<file path="src/rtl/approx_mul_pkg.sv">
// Shared definitions for the quadrant-split approximate multiplier: quadrant
// indices, the mode vector type and the approximate quadrant product function.
package approx_mul_pkg;

  localparam int QLL = 0;
  localparam int QLH = 1;
  localparam int QHL = 2;
  localparam int QHH = 3;

  // Widest half-operand the shared product function supports.
  localparam int MAX_H = 32;

  typedef logic [3:0] mode_t;

  // Exact product with the low t result bits replaced by (x | y) when approx is set.
  function automatic logic [2*MAX_H-1:0] approx_quad_prod(
    input logic [MAX_H-1:0] x,
    input logic [MAX_H-1:0] y,
    input int               t,
    input logic             approx
  );
    logic [2*MAX_H-1:0] p;
    p = (2*MAX_H)'(x) * (2*MAX_H)'(y);
    if (approx) begin
      for (int i = 0; i < MAX_H; i++) begin
        if (i < t) p[i] = x[i] | y[i];
      end
    end
    return p;
  endfunction

endpackage

</file>
<file path="src/rtl/approx_quad.sv">
// One half-width quadrant multiplier, exact or approximate per beat.
module approx_quad
  import approx_mul_pkg::*;
#(
  parameter int H = 4,
  parameter int T = 2
) (
  input  logic [H-1:0]   x,
  input  logic [H-1:0]   y,
  input  logic           approx,
  output logic [2*H-1:0] q
);

  assign q = (2*H)'(approx_quad_prod(MAX_H'(x), MAX_H'(y), T, approx));

endmodule

</file>
<file path="src/rtl/approx_mul_pipe.sv">
// Two-stage valid/ready approximate multiplier with saturating recombination
// and a wrap-around accumulator; S1 holds quadrant products, S2 the results.
module approx_mul_pipe
  import approx_mul_pkg::*;
#(
  parameter int W     = 8,
  parameter int T     = 2,
  parameter int ACC_W = 2*W + 8
) (
  input  logic             clk,
  input  logic             rst_n,
  input  logic             in_valid,
  output logic             in_ready,
  input  logic [W-1:0]     in_a,
  input  logic [W-1:0]     in_b,
  input  mode_t            in_mode,
  input  logic             in_acc,
  output logic             out_valid,
  input  logic             out_ready,
  output logic [2*W-1:0]   out_prod,
  output logic [ACC_W-1:0] out_acc
);

  localparam int H  = W / 2;
  localparam int PW = 2 * W;

  function automatic logic [PW-1:0] sat_prod(input logic [PW:0] s);
    return s[PW] ? '1 : s[PW-1:0];
  endfunction

  logic [3:0][2*H-1:0] q_c;
  logic [3:0][2*H-1:0] q_p1;
  logic                acc_en_p1;
  logic                vld_p1;
  logic [PW-1:0]       prod_p2;
  logic [ACC_W-1:0]    acc_p2;
  logic                vld_p2;
  logic                s1_adv;
  logic                s2_adv;
  logic [PW:0]         sum_c;
  logic [PW-1:0]       prod_c;
  logic [ACC_W-1:0]    acc_c;

  approx_quad #(.H(H), .T(T)) u_ll (.x(in_a[H-1:0]), .y(in_b[H-1:0]), .approx(in_mode[QLL]), .q(q_c[QLL]));
  approx_quad #(.H(H), .T(T)) u_lh (.x(in_a[H-1:0]), .y(in_b[W-1:H]), .approx(in_mode[QLH]), .q(q_c[QLH]));
  approx_quad #(.H(H), .T(T)) u_hl (.x(in_a[W-1:H]), .y(in_b[H-1:0]), .approx(in_mode[QHL]), .q(q_c[QHL]));
  approx_quad #(.H(H), .T(T)) u_hh (.x(in_a[W-1:H]), .y(in_b[W-1:H]), .approx(in_mode[QHH]), .q(q_c[QHH]));

  assign s2_adv   = !vld_p2 | out_ready;
  assign s1_adv   = vld_p1 & s2_adv;
  assign in_ready = !vld_p1 | s1_adv;

  // ---- stage 1: quadrant products and accumulate flag ----
  always_ff @(posedge clk or negedge rst_n) begin
    if (!rst_n) begin
      vld_p1    <= 1'b0;
      q_p1      <= '0;
      acc_en_p1 <= 1'b0;
    end else if (in_ready) begin
      vld_p1 <= in_valid;
      if (in_valid) begin
        q_p1      <= q_c;
        acc_en_p1 <= in_acc;
      end
    end
  end

  always_comb begin
    sum_c  = ((PW+1)'(q_p1[QHH]) << W)
           + (((PW+1)'(q_p1[QHL]) + (PW+1)'(q_p1[QLH])) << H)
           + (PW+1)'(q_p1[QLL]);
    prod_c = sat_prod(sum_c);
    acc_c  = acc_en_p1 ? (acc_p2 + ACC_W'(prod_c)) : ACC_W'(prod_c);
  end

  // ---- stage 2: output register; acc_p2 is the accumulator itself ----
  always_ff @(posedge clk or negedge rst_n) begin
    if (!rst_n) begin
      vld_p2  <= 1'b0;
      prod_p2 <= '0;
      acc_p2  <= '0;
    end else if (s2_adv) begin
      vld_p2 <= vld_p1;
      if (vld_p1) begin
        prod_p2 <= prod_c;
        acc_p2  <= acc_c;
      end
    end
  end

  assign out_valid = vld_p2;
  assign out_prod  = prod_p2;
  assign out_acc   = acc_p2;

endmodule

</file>
<file path="config.mk">
export PLATFORM = asap7
export DESIGN_NAME = approx_mul_pipe
export DESIGN_NICKNAME = d
export VERILOG_FILES = /design/src/rtl/approx_mul_pkg.sv /design/src/rtl/approx_quad.sv /design/src/rtl/approx_mul_pipe.sv
export SDC_FILE = /design/constraint.sdc
export NUM_CORES = 1
export LEC_CHECK = 0
export ABC_CLOCK_PERIOD_IN_PS = 1520
export BUFFER_PORTS_ARGS = -buffer_cell BUFx2_ASAP7_75t_R
export CORE_MARGIN = 1.5
export CORE_UTILIZATION = 50
export CORNER = TC
export CTS_CLUSTER_SIZE = 24
export DETAILED_ROUTE_END_ITERATION = 8
export PLACE_DENSITY = 0.7
export SYNTH_ARGS = -nofsm -noshare
export SYNTH_HDL_FRONTEND = slang
export SYNTH_SLANG_ARGS = --single-unit
</file>
<file path="constraint.sdc">
# times in ps, capacitances in fF
create_clock -name clk -period 1520 [get_ports clk]
set_clock_uncertainty 15 [all_clocks]
set_input_delay 304 -clock clk [delete_from_list [all_inputs] [get_ports clk]]
set_output_delay 304 -clock clk [all_outputs]
set_load 3 [all_outputs]
</file>
* Word-level counts from Yosys, hierarchy flattened *
Index checks and enable logic that the tools add are counted.

storage, ports and cells
  flip-flop bits (word level) = 75
  bits in latches = 0
  memory bits (writable) = 0
  memory bits (read-only) = 0
  bits of input ports = 25
  output and inout bits = 42
  logic and storage cells = 38
  memories kept = 0

operators by class
  $add $sub $neg = 4
  multipliers = 4
  divide/modulo/power cells = 0
  magnitude comparators = 0
  eq/ne operators = 0
  shift operators = 0
  multiplexer cells = 6
  bitwise operators = 11
  reduce and logical (&&, ||, !) cells = 4

operator list
  cell                                         number
  4-bit by 4-bit multiplier with 8-bit output  4
  24-bit by 16-bit adder with 24-bit output    1
  24-bit two-way mux                           1
  16-bit by 13-bit adder with 17-bit output    1
  17-bit by 8-bit adder with 17-bit output     1
  16-bit two-way mux                           1
  1-bit bitwise OR                             10
  8-bit by 8-bit adder with 9-bit output       1
  2-bit two-way mux                            4
  2-bit AND reduction                          2
  1-bit zero test                              2
  1-bit AND                                    1

* Depth between registers and ports, before layout *
Gate-level depths: netlist of run 1.

  depth after elaboration = 6
  gate-level depth with buffers = 25
  depth with buffers taken out = 21

* Cells and area by module *
A second synthesis of run 1 with hierarchy kept.

second synthesis, totals
  cells, all modules = 1115
  area total of the unflattened synthesis = 135.842 µm²

modules (own cells, without submodules)
  module           times used  cells each  area each (µm²)  sequential area each (µm²)
  approx_mul_pipe  1           787         99.917           28.431
  approx_quad      4           82          8.981            0.000

* Least setup slack after synthesis of run 1 *
Ideal clock, no wire load.

  kind = reg2reg
  from = register q_p1[16] (netlist bit)
  to = register acc_p2[17] (netlist: out_acc[17])
  library setup time = 28.6 ps
  data arrival time = 809.6 ps
  data required time = 1476.4 ps
  slack = 666.7 ps
  cell stages (with the launch flop) = 26
  path buffers = 4
  period minus slack after synthesis = 853.3 ps
  cell sequence = DFFASRHQNx1 -> NOR2x1 -> FAx1 -> FAx1 -> INVx1 -> FAx1 -> FAx1 -> AO21x1 -> OR3x1 -> AND4x2 -> BUFx6f -> BUFx3 -> OA21x2 -> INVx1 -> FAx1 -> OR2x2 -> OA211x2 -> OA31x2 -> OA31x2 -> OA21x2 -> BUFx6f -> OA21x2 -> OA21x2 -> BUFx6f -> OR3x1 -> AOI211x1

on the way
  longest elaborated chain between the ends = 6

ends and longest elaborated chain
  element                                    line                   text
  start: declaration                         approx_mul_pipe.sv:32  logic [3:0][2*H-1:0] q_p1;
  start signal: assignment                   approx_mul_pipe.sv:62  q_p1 <= q_c;
  8-bit by 8-bit adder with 9-bit output     approx_mul_pipe.sv:70  + (((PW+1)'(q_p1[QHL]) + (PW+1)'(q_p1[QLH])) << H)
  16-bit by 13-bit adder with 17-bit output  approx_mul_pipe.sv:70
  17-bit by 8-bit adder with 17-bit output   approx_mul_pipe.sv:71  + (PW+1)'(q_p1[QLL]);
  16-bit two-way mux                         approx_mul_pipe.sv:28  return s[PW] ? '1 : s[PW-1:0];
  net prod_c[1]                              approx_mul_pipe.sv:41  logic [PW-1:0] prod_c;
  24-bit by 16-bit adder with 24-bit output  approx_mul_pipe.sv:73  acc_c = acc_en_p1 ? (acc_p2 + ACC_W'(prod_c)) : ACC_W'(prod_c);
  24-bit two-way mux                         approx_mul_pipe.sv:73
  end signal: assignment                     approx_mul_pipe.sv:81  acc_p2 <= '0;
  end signal: assignment                     approx_mul_pipe.sv:86  acc_p2 <= acc_c;
  end: declaration                           approx_mul_pipe.sv:36  logic [ACC_W-1:0] acc_p2;

The timed path passes the listed nets, and every way through them passes these cells.
A chain may end at the register's enable or synchronous reset.

* Worst setup path after layout of run 1 *
  from = register q_p1[8] (netlist bit)
  to = register acc_p2[16] (netlist: out_acc[16])

on the way
  longest elaborated chain between the ends = 6

ends and longest elaborated chain
  element                                    line
  8-bit by 8-bit adder with 9-bit output     approx_mul_pipe.sv:70
  16-bit by 13-bit adder with 17-bit output  approx_mul_pipe.sv:70
  17-bit by 8-bit adder with 17-bit output   approx_mul_pipe.sv:71
  16-bit two-way mux                         approx_mul_pipe.sv:28
  24-bit by 16-bit adder with 24-bit output  approx_mul_pipe.sv:73
  24-bit two-way mux                         approx_mul_pipe.sv:73

Every way passes these cells.

==> metrics.txt, run 1 <==
DR WL M4 around 150 um; drt first pass iters 4; Core Area ~240 um^2; Vias/cell 7.435; Worst Reg2Reg Path Length in Cells 21; post_cts resized 0; WP data required roughly 1600 ps; Clock Latency Late Sink around 67 ps; period utilization 0.5784; setup slack after layout ~640 ps; RSZ-0062 raised after global routing no; P_leak 88.66 nW; synth warn 1; total power roughly 0.7 mW; minimum clock period approximately 880 ps; HP Class flip-flop to flip-flop; H-tree Lvls 3; Async SR Flop Fraction 1.000; Max Slew Vio Count 0; ANT nets after route 0; DRT M2 WL 998 um; via count about 8800; GP Congestion between 0.5 and 0.6; # IOs 67; Worst Setup SP q_p1[8]; register area share after synthesis 0.2338; cts hold-fix bufs 0; Die X-Extent approximately 19 um; Worst setup SP type flip-flop; CTS clk-pin slew, worst paths 26 ps; cell family with most CP delay compound AO/OA/AOI/OAI gates; syn_area_per_cell roughly 0.13 um^2; Max-Slew Margin vs Limit 0.2398; Critical Path AT 913 ps; Worst Setup EP out_acc[16]; first-pass GRT wire length about 3800 um; Finished Layout Cells 1180; ys flop type DFFASRHQNx1; Clock Path Buffers 2; largest net degree at the start of global routing 76; status finished clean; placed cells between 1000 and 1500; slew at the pin with the worst max-slew slack between 200 and 250 ps; TNS Setup 0 ps; HPWL after DPL between 1500 and 2000 um; PD cells 5467 nW/um^2; Place WS 640.9 ps; number of register bits inferred by synthesis between 70 and 80; die area around 350 um^2; fraction of layout cells with a size suffix above 1 0.3959; worst-path cell with the longest stage delay DFFASRHQNx1; crit-path most repeated cell FAx1; clk sinks 75; Port Buf Inserts 66; Crit Path Class flip-flop to flip-flop; max cap viols 0; Worst path depth 21; Final Setup Violations 0; final hold violation count 0; Mapped Area 121.6 um^2; cell count after synthesis around 970; GRT Resource Usage Total 0.08225; routed wl M3 ~1100 um; total grt overflow 0; total wire length about 2300 um; drt initial violations between 100 and 150; peak per-stage delay on the critical path between 70 and 80 ps; Setup Buffers After CTS 0; IR drop worst, VDD ~2.4 mV; Synth cell types 42; maximum clock frequency between 1 and 1.5 GHz; vias in the first global route 7846; TritonCTS clock tree built; Buf/Inv on CP 1; Starting Density 0.5080; number of buffers created by CTS 9; r2r startpoint q_p1[8]; diode count 0; nets@finish 1111; synthesis-to-finish area growth 6.871%; CP Max Fanout 20; r2r setup slk around 640 ps; FP Rows 57; Post-route DRC 0; highest routed metal layer M5; Setup crit end kind flip-flop; reg2reg end out_acc[16]; Die H 18.59 um; Wirelength per Cell approximately 2.0 um; clk root buf BUFx4; worst path cell trace NOR2x1, FAx1, FAx1, INVx1, FAx1, FAx1, AO21x1, OR3x1, AND4x2, OA21x2, NOR2x1, FAx1, OR2x2, OA211x2, OA31x2, OA31x2, OA21x2, OA21x2, OA21x2, OR3x1, AND3x1
-- per-layer routing --
metal / GRT usage / up-vias
M3: 0.1636 / 383
M2: 0.2034 / 4941
M1: - / 3405
M7: 0 / -
M6: 0 / 0
M5: 0.01884 / 0
M4: 0.01434 / 44
-- cell usage in the layout (no fill, tap or decap), drive strengths merged, types with 20 or more instances in the layout --
cell / n
AND2: 76
AND3: 47
AO21: 55
AOI21: 29
BUF: 81
DFFASRHQN: 75
FA: 25
INV: 111
MAJ: 28
NAND2: 60
NOR2: 27
OA21: 65
OA211: 30
OAI21: 20
OR2: 26
OR3: 44
TIEHI: 75
XNOR2: 56
-- report_power, final --
part           switching [mW]  leakage (nW)  internal (mW)
sequential             0.0305          13.4         0.0806
clock                  0.0227          2.36         0.0197
combinational           0.289          72.9          0.268
total                   0.342          88.7          0.368
-- area by class of cell --
class	instances	area [um^2]
clock inverters	4	0.3645
tie cells	75	3.281
flip-flops and latches	75	28.43
multi-input cells	724	83.30
repair buffers	69	5.074
fillers	1329	109.4
well taps	114	3.324
clock buffers	12	1.502
inverters	107	4.680
-- worst min path at each step --
stage             from      end  cells past startpoint
2_1_floorplan  q_p1[7]  q_p1[7]                      1
3_3_place_gp   q_p1[7]  q_p1[7]                      1
3_5_place_dp   q_p1[7]  q_p1[7]                      1
4_1_cts        q_p1[7]  q_p1[7]                      1
5_1_grt        q_p1[7]  q_p1[7]                      1
6_report       q_p1[7]  q_p1[7]                      1
-- cells by family after synthesis --
logic type	synth area share
other	0.0003597
AO/OA/AOI/OAI	0.2776
adder cells (fa/ha/maj)	0.07218
AND/OR/NAND/NOR	0.2387
buffers and inverters	0.08082
flip-flops	0.2338
XOR/XNOR	0.09652
-- registers in the layout (all words and copies together), names as in the netlist --
signal,flops
vld_p1,1
out_prod,16
acc_en_p1,1
q_p1,32
out_valid,1
out_acc,24
-- cell usage after synthesis, types with 3 or more instances --
master	count	share of area
AND4x1	16	0.013
MAJx2	28	0.030
XOR2x2	17	0.022
NOR2x1	27	0.019
BUFx3	3	0.0022
OR5x1	4	0.0038
INVx1	107	0.038
OR4x1	9	0.0076
XNOR2x2	54	0.071
AND3x1	47	0.034
OA211x2	30	0.029
AO22x1	7	0.0076
OR2x2	26	0.019
OR3x1	44	0.032
AOI21x1	29	0.028
OA31x2	7	0.013
NOR3x1	8	0.011
AOI22x1	6	0.0072
OA21x2	65	0.055
OA22x2	18	0.022
NAND2x1	60	0.043
OAI22x1	10	0.012
BUFx2	57	0.034
AND2x2	76	0.055
AO221x1	5	0.0060
DFFASRHQNx1	75	0.23
AO21x1	55	0.040
OAI21x1	20	0.019
OA222x2	4	0.0058
AOI211x1	3	0.0043
BUFx6f	5	0.0060
AO211x2	8	0.015
AO32x1	7	0.0067
FAx1	25	0.042
-- per-stage QoR --
stage	cell area [um^2]	util	hold WS (ps)
3_5_place_dp	128.1	0.5351	50.56
6_report	130.0	0.5429	48.87
5_1_grt	130.0	0.5429	51.08
4_1_cts	130.0	0.5429	49.55
2_1_floorplan	124.8	-	43.98
3_3_place_gp	128.1	0.5351	49.30
(Power assumes the default switching activity.)
==> run 2: changes to the inputs <==
- ABC_AREA: default -> 1
- ABC_CLOCK_PERIOD_IN_PS: 1520 -> 920
- clock period: 1520 -> 920 ps (I/O delays scaled with it)
==> metrics.txt, run 2 <==
share of the synthesized area in the top cell type 0.2313 (was 0.2338); # IOs 67 (unchanged); nets@finish 1174 (was 1111); total wire length 2244 um (was 2344 um); Synth cell types 38 (was 42); Port Buf Inserts 66 (unchanged); max reg flops 32 (unchanged); synth warn 1 (unchanged); Wirelength per Cell 1.805 um (was 1.986 um); Async SR Flop Fraction 1.000 (unchanged); fraction of layout cells with a size suffix above 1 0.2613 (was 0.3959); slew at the pin with the worst max-slew slack 231.0 ps (was 243.3 ps); FP Rows 57 (unchanged); Simple-Gate Fraction of Synth Area 0.3013 (was 0.2387); TritonCTS clock tree built (unchanged); Post-synth top cells INVx1 (149), NAND2x1 (108), NOR2x1 (106), OAI21x1 (95), DFFASRHQNx1 (75) (was INVx1 (107), AND2x2 (76), DFFASRHQNx1 (75), OA21x2 (65), NAND2x1 (60)); register area share after synthesis 0.2313 (was 0.2338); RSZ-0062 raised after global routing no (unchanged); Mapped Area 122.9 um^2 (was 121.6 um^2); total grt overflow 0 (unchanged); Adder-Cell Fraction of Synth Area 0.05112 (was 0.07218); syn_area_per_cell 0.1216 um^2 (was 0.1251 um^2); vias in the first global route 7775 (was 7846); max cap viols 0 (unchanged); Vias/cell 6.671 (was 7.435); Yosys top cell by area DFFASRHQNx1 (unchanged); die area 348.9 um^2 (was 345.7 um^2); crit-path most repeated cell FAx1 (unchanged); Setup Buffers After CTS 0 (unchanged); final hold violation count 0 (unchanged); Max Slew Vio Count 0 (unchanged); GRT Resource Usage Total 0.08099 (was 0.08225); clk root buf BUFx4 (unchanged); most common cell after layout, fill and taps aside INVx1 (unchanged); routed wl M3 1098 um (was 1148 um); Multi-input gate area 83.41 um^2 (was 83.30 um^2); Post-route DRC 0 (unchanged); cts hold-fix bufs 0 (unchanged); worst-path cell with the longest stage delay DFFASRHQNx1 (unchanged); post_cts resized 0 (unchanged); worst path cell trace INVx1, FAx1, FAx1, INVx1, FAx1, FAx1, NOR3x1, NAND2x2, INVx3, NAND2x2, OAI21x1, NOR2x2, NAND2x2, FAx1, NOR2x1, OA21x2, AOI21x1, NOR2x1, OAI21x1, NAND2x1, NOR2x2 (was NOR2x1, FAx1, FAx1, INVx1, FAx1, FAx1, AO21x1, OR3x1, AND4x2, OA21x2, NOR2x1, FAx1, OR2x2, OA211x2, OA31x2, OA31x2, OA21x2, OA21x2, OA21x2, OR3x1, AND3x1); WP data required 954 ps (was 1554 ps); Starting Density 0.5100 (was 0.5080); Net Sw Frac 0.5508 (was 0.4814); status finished clean (unchanged); diode count 0 (unchanged); Final Setup Violations 0 (unchanged); maximum clock frequency 1.258 GHz (was 1.138 GHz); drt first pass iters 2 (was 4); IR drop worst, VDD 3.705 mV (was 2.398 mV); number of register bits inferred by synthesis 75 (unchanged); clock group share of total power 0.064 (was 0.060); most flop-heavy register q_p1 (unchanged); cell count after synthesis 1011 (was 972); Seq pwr share 0.160 (was 0.156); largest family of logic cells by synthesized area simple AND/OR/NAND/NOR gates (was compound AO/OA/AOI/OAI gates); Critical Path AT 829 ps (was 913 ps); fillcell total 1356 (was 1329); period utilization 0.8643 (was 0.5784); Max-Slew Margin vs Limit 0.2781 (was 0.2398); TNS Setup 0 ps (unchanged); Clock Path Buffers 2 (unchanged); Finished Layout Cells 1243 (was 1180); Clock Latency Late Sink 66 ps (was 67 ps); Buf/Inv on CP 3 (was 1); cell family with most CP delay simple AND/OR/NAND/NOR gates (was compound AO/OA/AOI/OAI gates); synthesis-to-finish area growth 7.733% (was 6.871%); compound-gate portion of the synthesized area 0.2375 (was 0.2776); number of buffers created by CTS 9 (unchanged); P_leak 86.96 nW (was 88.66 nW); Die H 18.68 um (was 18.59 um); GP Congestion 0.5608 (was 0.5987); count leader, synth INVx1 (unchanged); minimum clock period 795.1 ps (was 879.1 ps); Net Sw Power 0.5685 mW (was 0.3420 mW); clk sinks 75 (unchanged); Setup crit end kind flip-flop (unchanged); CTS clk-pin slew, worst paths 25 ps (was 26 ps); first-pass GRT wire length 3754 um (was 3828 um); Die X-Extent 18.68 um (was 18.59 um); placed cells 1227 (was 1164); most frequent cells in the layout INVx1 (149), NAND2x1 (108), NOR2x1 (106) (was INVx1 (107), AND2x2 (76), DFFASRHQNx1 (75), TIEHIx1 (75), BUFx2 (66)); HP Class flip-flop to flip-flop (unchanged); Core Area 241.0 um^2 (was 239.3 um^2); Int Power 0.4636 mW (was 0.3684 mW); via count 8292 (was 8773); Crit Path Class flip-flop to flip-flop (unchanged); Area contributors post-synth DFFASRHQNx1 (23%), OAI21x1 (9.0%), XOR2x2 (8.4%), NAND2x1 (7.7%), NOR2x1 (7.5%) (was DFFASRHQNx1 (23%), XNOR2x2 (7.1%), AND2x2 (5.5%), OA21x2 (5.5%), NAND2x1 (4.3%)); CP Max Fanout 17 (was 20); FF+latch area 28.43 um^2 (unchanged); drt initial violations 147 (was 143); H-tree Lvls 3 (unchanged); peak per-stage delay on the critical path 88 ps (was 79 ps); largest net degree at the start of global routing 58 (was 76); total power 1.032 mW (was 0.7105 mW); HPWL after DPL 1883 um (was 1793 um); DRT M2 WL 941 um (was 998 um); ys flop type DFFASRHQNx1 (unchanged); Gate power share 0.776 (was 0.784); Worst setup SP type flip-flop (unchanged); DR WL M4 159 um (was 151 um); post-synthesis xor/xnor area fraction 0.08872 (was 0.09652); ANT nets after route 0 (unchanged); PD cells 7795 nW/um^2 (was 5467 nW/um^2)
run 2: metal layers:
layer | GRT usage | up-vias
M7 | 0 | -
M6 | 0 | 0
M5 | 0.01402 | 2
M4 | 0.01710 | 45
M3 | 0.1610 | 332
M2 | 0.2020 | 4618
M1 | - | 3295
run 2: final cells by class:
| class | instances | share of cell area |
|---|---|---|
| Timing Repair Buffer | 70 | 0.03897 |
| Multi-Input combinational cell | 734 | 0.6299 |
| Sequential cell | 75 | 0.2147 |
| Tap cell | 114 | 0.02510 |
| Clock buffer | 13 | 0.01112 |
| Tie cell | 75 | 0.02477 |
| Clock inverter | 3 | 0.001762 |
| Inverter | 159 | 0.05373 |
run 2: cells by family (layout without fill, tap and decap cells):
kind of cell | Yosys count | count (layout)
AOI/OAI and AO/OA | 258 | 258
xor gates and xnor gates | 68 | 68
adders and majority gates | 34 | 34
buffers and inverters | 201 | 245
DFF | 75 | 75
other | 1 | 75
and+or+nand+nor | 374 | 374
run 2: final timing paths:
kind,from,endpoint,slack [ps],cells past startpoint
max reg2reg,q_p1[17],out_acc[16],125,21
max,q_p1[17],out_acc[16],125,21
min in group asynchronous,rst_n,q_p1[15],108,1
min,vld_p1,out_valid,45,1
min reg2reg,vld_p1,out_valid,45,1
max in group asynchronous,rst_n,out_prod[15],651,2
run 2: through the flow:
step	area (um^2)	util	hold slack, ps	setup WS (ps)
after floorplan	126.2	-	41.41	198.6
after global placement	130.7	0.5424	46.71	137.2
after detailed placement	130.7	0.5424	46.37	127.4
after CTS	132.4	0.5495	44.07	123.9
after global routing	132.4	0.5495	47.77	80.72
final	132.4	0.5495	44.59	124.9
run 2: power groups by stage:
stage               clock network [mW]  logic (mW)  registers [mW]
global placement                     0       0.798           0.168
finish                          0.0660       0.801           0.166
floorplan                            0       0.733           0.155
detailed placement                   0       0.803           0.168
global route                    0.0698       0.840           0.168
CTS                             0.0666       0.804           0.166
==> run 3: changes to the inputs <==
- PLACE_DENSITY: 0.7 -> 0.71
==> metrics.txt, run 3 (synthesis results as in run 2) <==
nets@finish 1173 (was 1174); vias in the first global route 7669 (was 7775); Die H 18.68 um (unchanged); Post-route DRC 0 (unchanged); Final Setup Violations 0 (unchanged); clk root buf BUFx4 (unchanged); period utilization 0.8659 (was 0.8643); cts hold-fix bufs 0 (unchanged); r2r startpoint q_p1[17] (unchanged); Port Buf Inserts 66 (unchanged); Worst setup SP type flip-flop (unchanged); DR WL M4 151 um (was 159 um); H-tree Lvls 3 (unchanged); HP Start vld_p1 (unchanged); drt initial violations 107 (was 147); Wirelength per Cell 1.804 um (was 1.805 um); Critical Path AT 832 ps (was 829 ps); highest routed metal layer M5; clk sinks 75 (unchanged); Max Slew Vio Count 0 (unchanged); Worst Setup SP q_p1[17] (unchanged); peak per-stage delay on the critical path 89 ps (was 88 ps); total wire length 2241 um (was 2244 um); routed wl M3 1121 um (was 1098 um); Die X-Extent 18.68 um (unchanged); synthesis-to-finish area growth 7.816% (was 7.733%); minimum clock period 796.6 ps (was 795.1 ps); max reg flops 32 (unchanged); die area 348.9 um^2 (unchanged); P_leak 86.79 nW (was 86.96 nW); Finished Layout Cells 1242 (was 1243); Setup crit end kind flip-flop (unchanged); final hold violation count 0 (unchanged); Clock Path Buffers 2 (unchanged); most frequent cells in the layout INVx1 (149), NAND2x1 (108), NOR2x1 (106) (unchanged); HPWL after DPL 1868 um (was 1883 um); total grt overflow 0 (unchanged); Clock Latency Late Sink 66 ps (about the same); fraction of layout cells with a size suffix above 1 0.2606 (was 0.2613); most common cell after layout, fill and taps aside INVx1 (unchanged); Setup Buffers After CTS 0 (unchanged); maximum clock frequency 1.255 GHz (was 1.258 GHz); post_cts resized 0 (unchanged); Starting Density 0.5100 (unchanged); DRT M2 WL 928 um (was 941 um); max cap viols 0 (unchanged); Max-Slew Margin vs Limit 0.1695 (was 0.2781); number of buffers created by CTS 9 (unchanged); RSZ-0062 raised after global routing no (unchanged); crit-path most repeated cell FAx1 (unchanged); PD cells 7790 nW/um^2 (was 7795 nW/um^2); TritonCTS clock tree built (unchanged); most flop-heavy register q_p1 (unchanged); worst-path cell with the longest stage delay DFFASRHQNx1 (unchanged); worst path cell trace INVx1, FAx1, FAx1, INVx1, FAx1, FAx1, NOR3x1, NAND2x2, INVx3, NAND2x2, OAI21x1, NOR2x2, NAND2x2, FAx1, NOR2x1, OA21x2, AOI21x1, NOR2x1, OAI21x1, NAND2x1, NOR2x2 (unchanged); placed cells 1226 (was 1227); Buf/Inv on CP 3 (unchanged); WP data required 955 ps (was 954 ps); Core Area 241.0 um^2 (unchanged); CTS clk-pin slew, worst paths 28 ps (was 25 ps); diode count 0 (unchanged); HP Class flip-flop to flip-flop (unchanged); TNS Setup 0 ps (unchanged); via count 8255 (was 8292); FP Rows 57 (unchanged); largest net degree at the start of global routing 76 (was 58); # IOs 67 (unchanged); drt first pass iters 4 (was 2); Vias/cell 6.647 (was 6.671); r2r setup slk 123 ps (was 125 ps); first-pass GRT wire length 3729 um (was 3754 um); ANT nets after route 0 (unchanged); GRT Resource Usage Total 0.08035 (was 0.08099); CP Max Fanout 17 (unchanged); slew at the pin with the worst max-slew slack 265.8 ps (was 231.0 ps); GP Congestion 0.5597 (was 0.5608); IR drop worst, VDD 3.481 mV (was 3.705 mV); status finished clean (unchanged); cell family with most CP delay simple AND/OR/NAND/NOR gates (unchanged); Crit Path Class flip-flop to flip-flop (unchanged)
run 3: layout make-up:
cell class,instances,area (um^2)
sequential,75,28.43
multi-input combinational,734,83.41
inverter,159,7.115
timing repair buffer,69,5.074
clock buffer,10,1.094
tap,114,3.324
clock inverter,6,0.8019
tie,75,3.281
fill,1353,108.5
run 3: report_power, final:
group / internal, mW / switching [mW] / total [mW]
registers: 0.127 / 0.0385 / 0.165
clock network: 0.0251 / 0.0395 / 0.0646
logic: 0.307 / 0.496 / 0.803
total: 0.459 / 0.574 / 1.03
run 3: worst paths after layout:
| path | end | cells past startpoint |
|---|---|---|
| worst max register to register | out_acc[16] | 21 |
| min in group asynchronous | q_p1[21] | 2 |
| worst max-delay path | out_acc[16] | 21 |
| max in group asynchronous | out_prod[13] | 2 |
| worst min register to register | out_valid | 1 |
| worst min-delay path | out_valid | 1 |
run 3: metrics by stage:
stage / setup slack, ps / utilization / hold slack (ps) / total power [mW] / cell area, um^2
finish: 123.4 / 0.5499 / 45.00 / 1.032 / 132.5
global route: 83.07 / 0.5499 / 46.35 / 1.078 / 132.5
global placement: 135.8 / 0.5420 / 46.81 / 0.9663 / 130.6
floorplan: 198.6 / - / 41.41 / 0.8880 / 126.2
detailed placement: 127.8 / 0.5420 / 46.61 / 0.9713 / 130.6
CTS: 124.0 / 0.5499 / 45.42 / 1.036 / 132.5
run 3: layer usage:
metal  global-route usage  vias to the layer above
M1                      -                     3292
M2                 0.1965                     4601
M3                 0.1640                      320
M4                0.01553                       42
M5                0.01390                        0
M6                      0                        0
M7                      0                        -
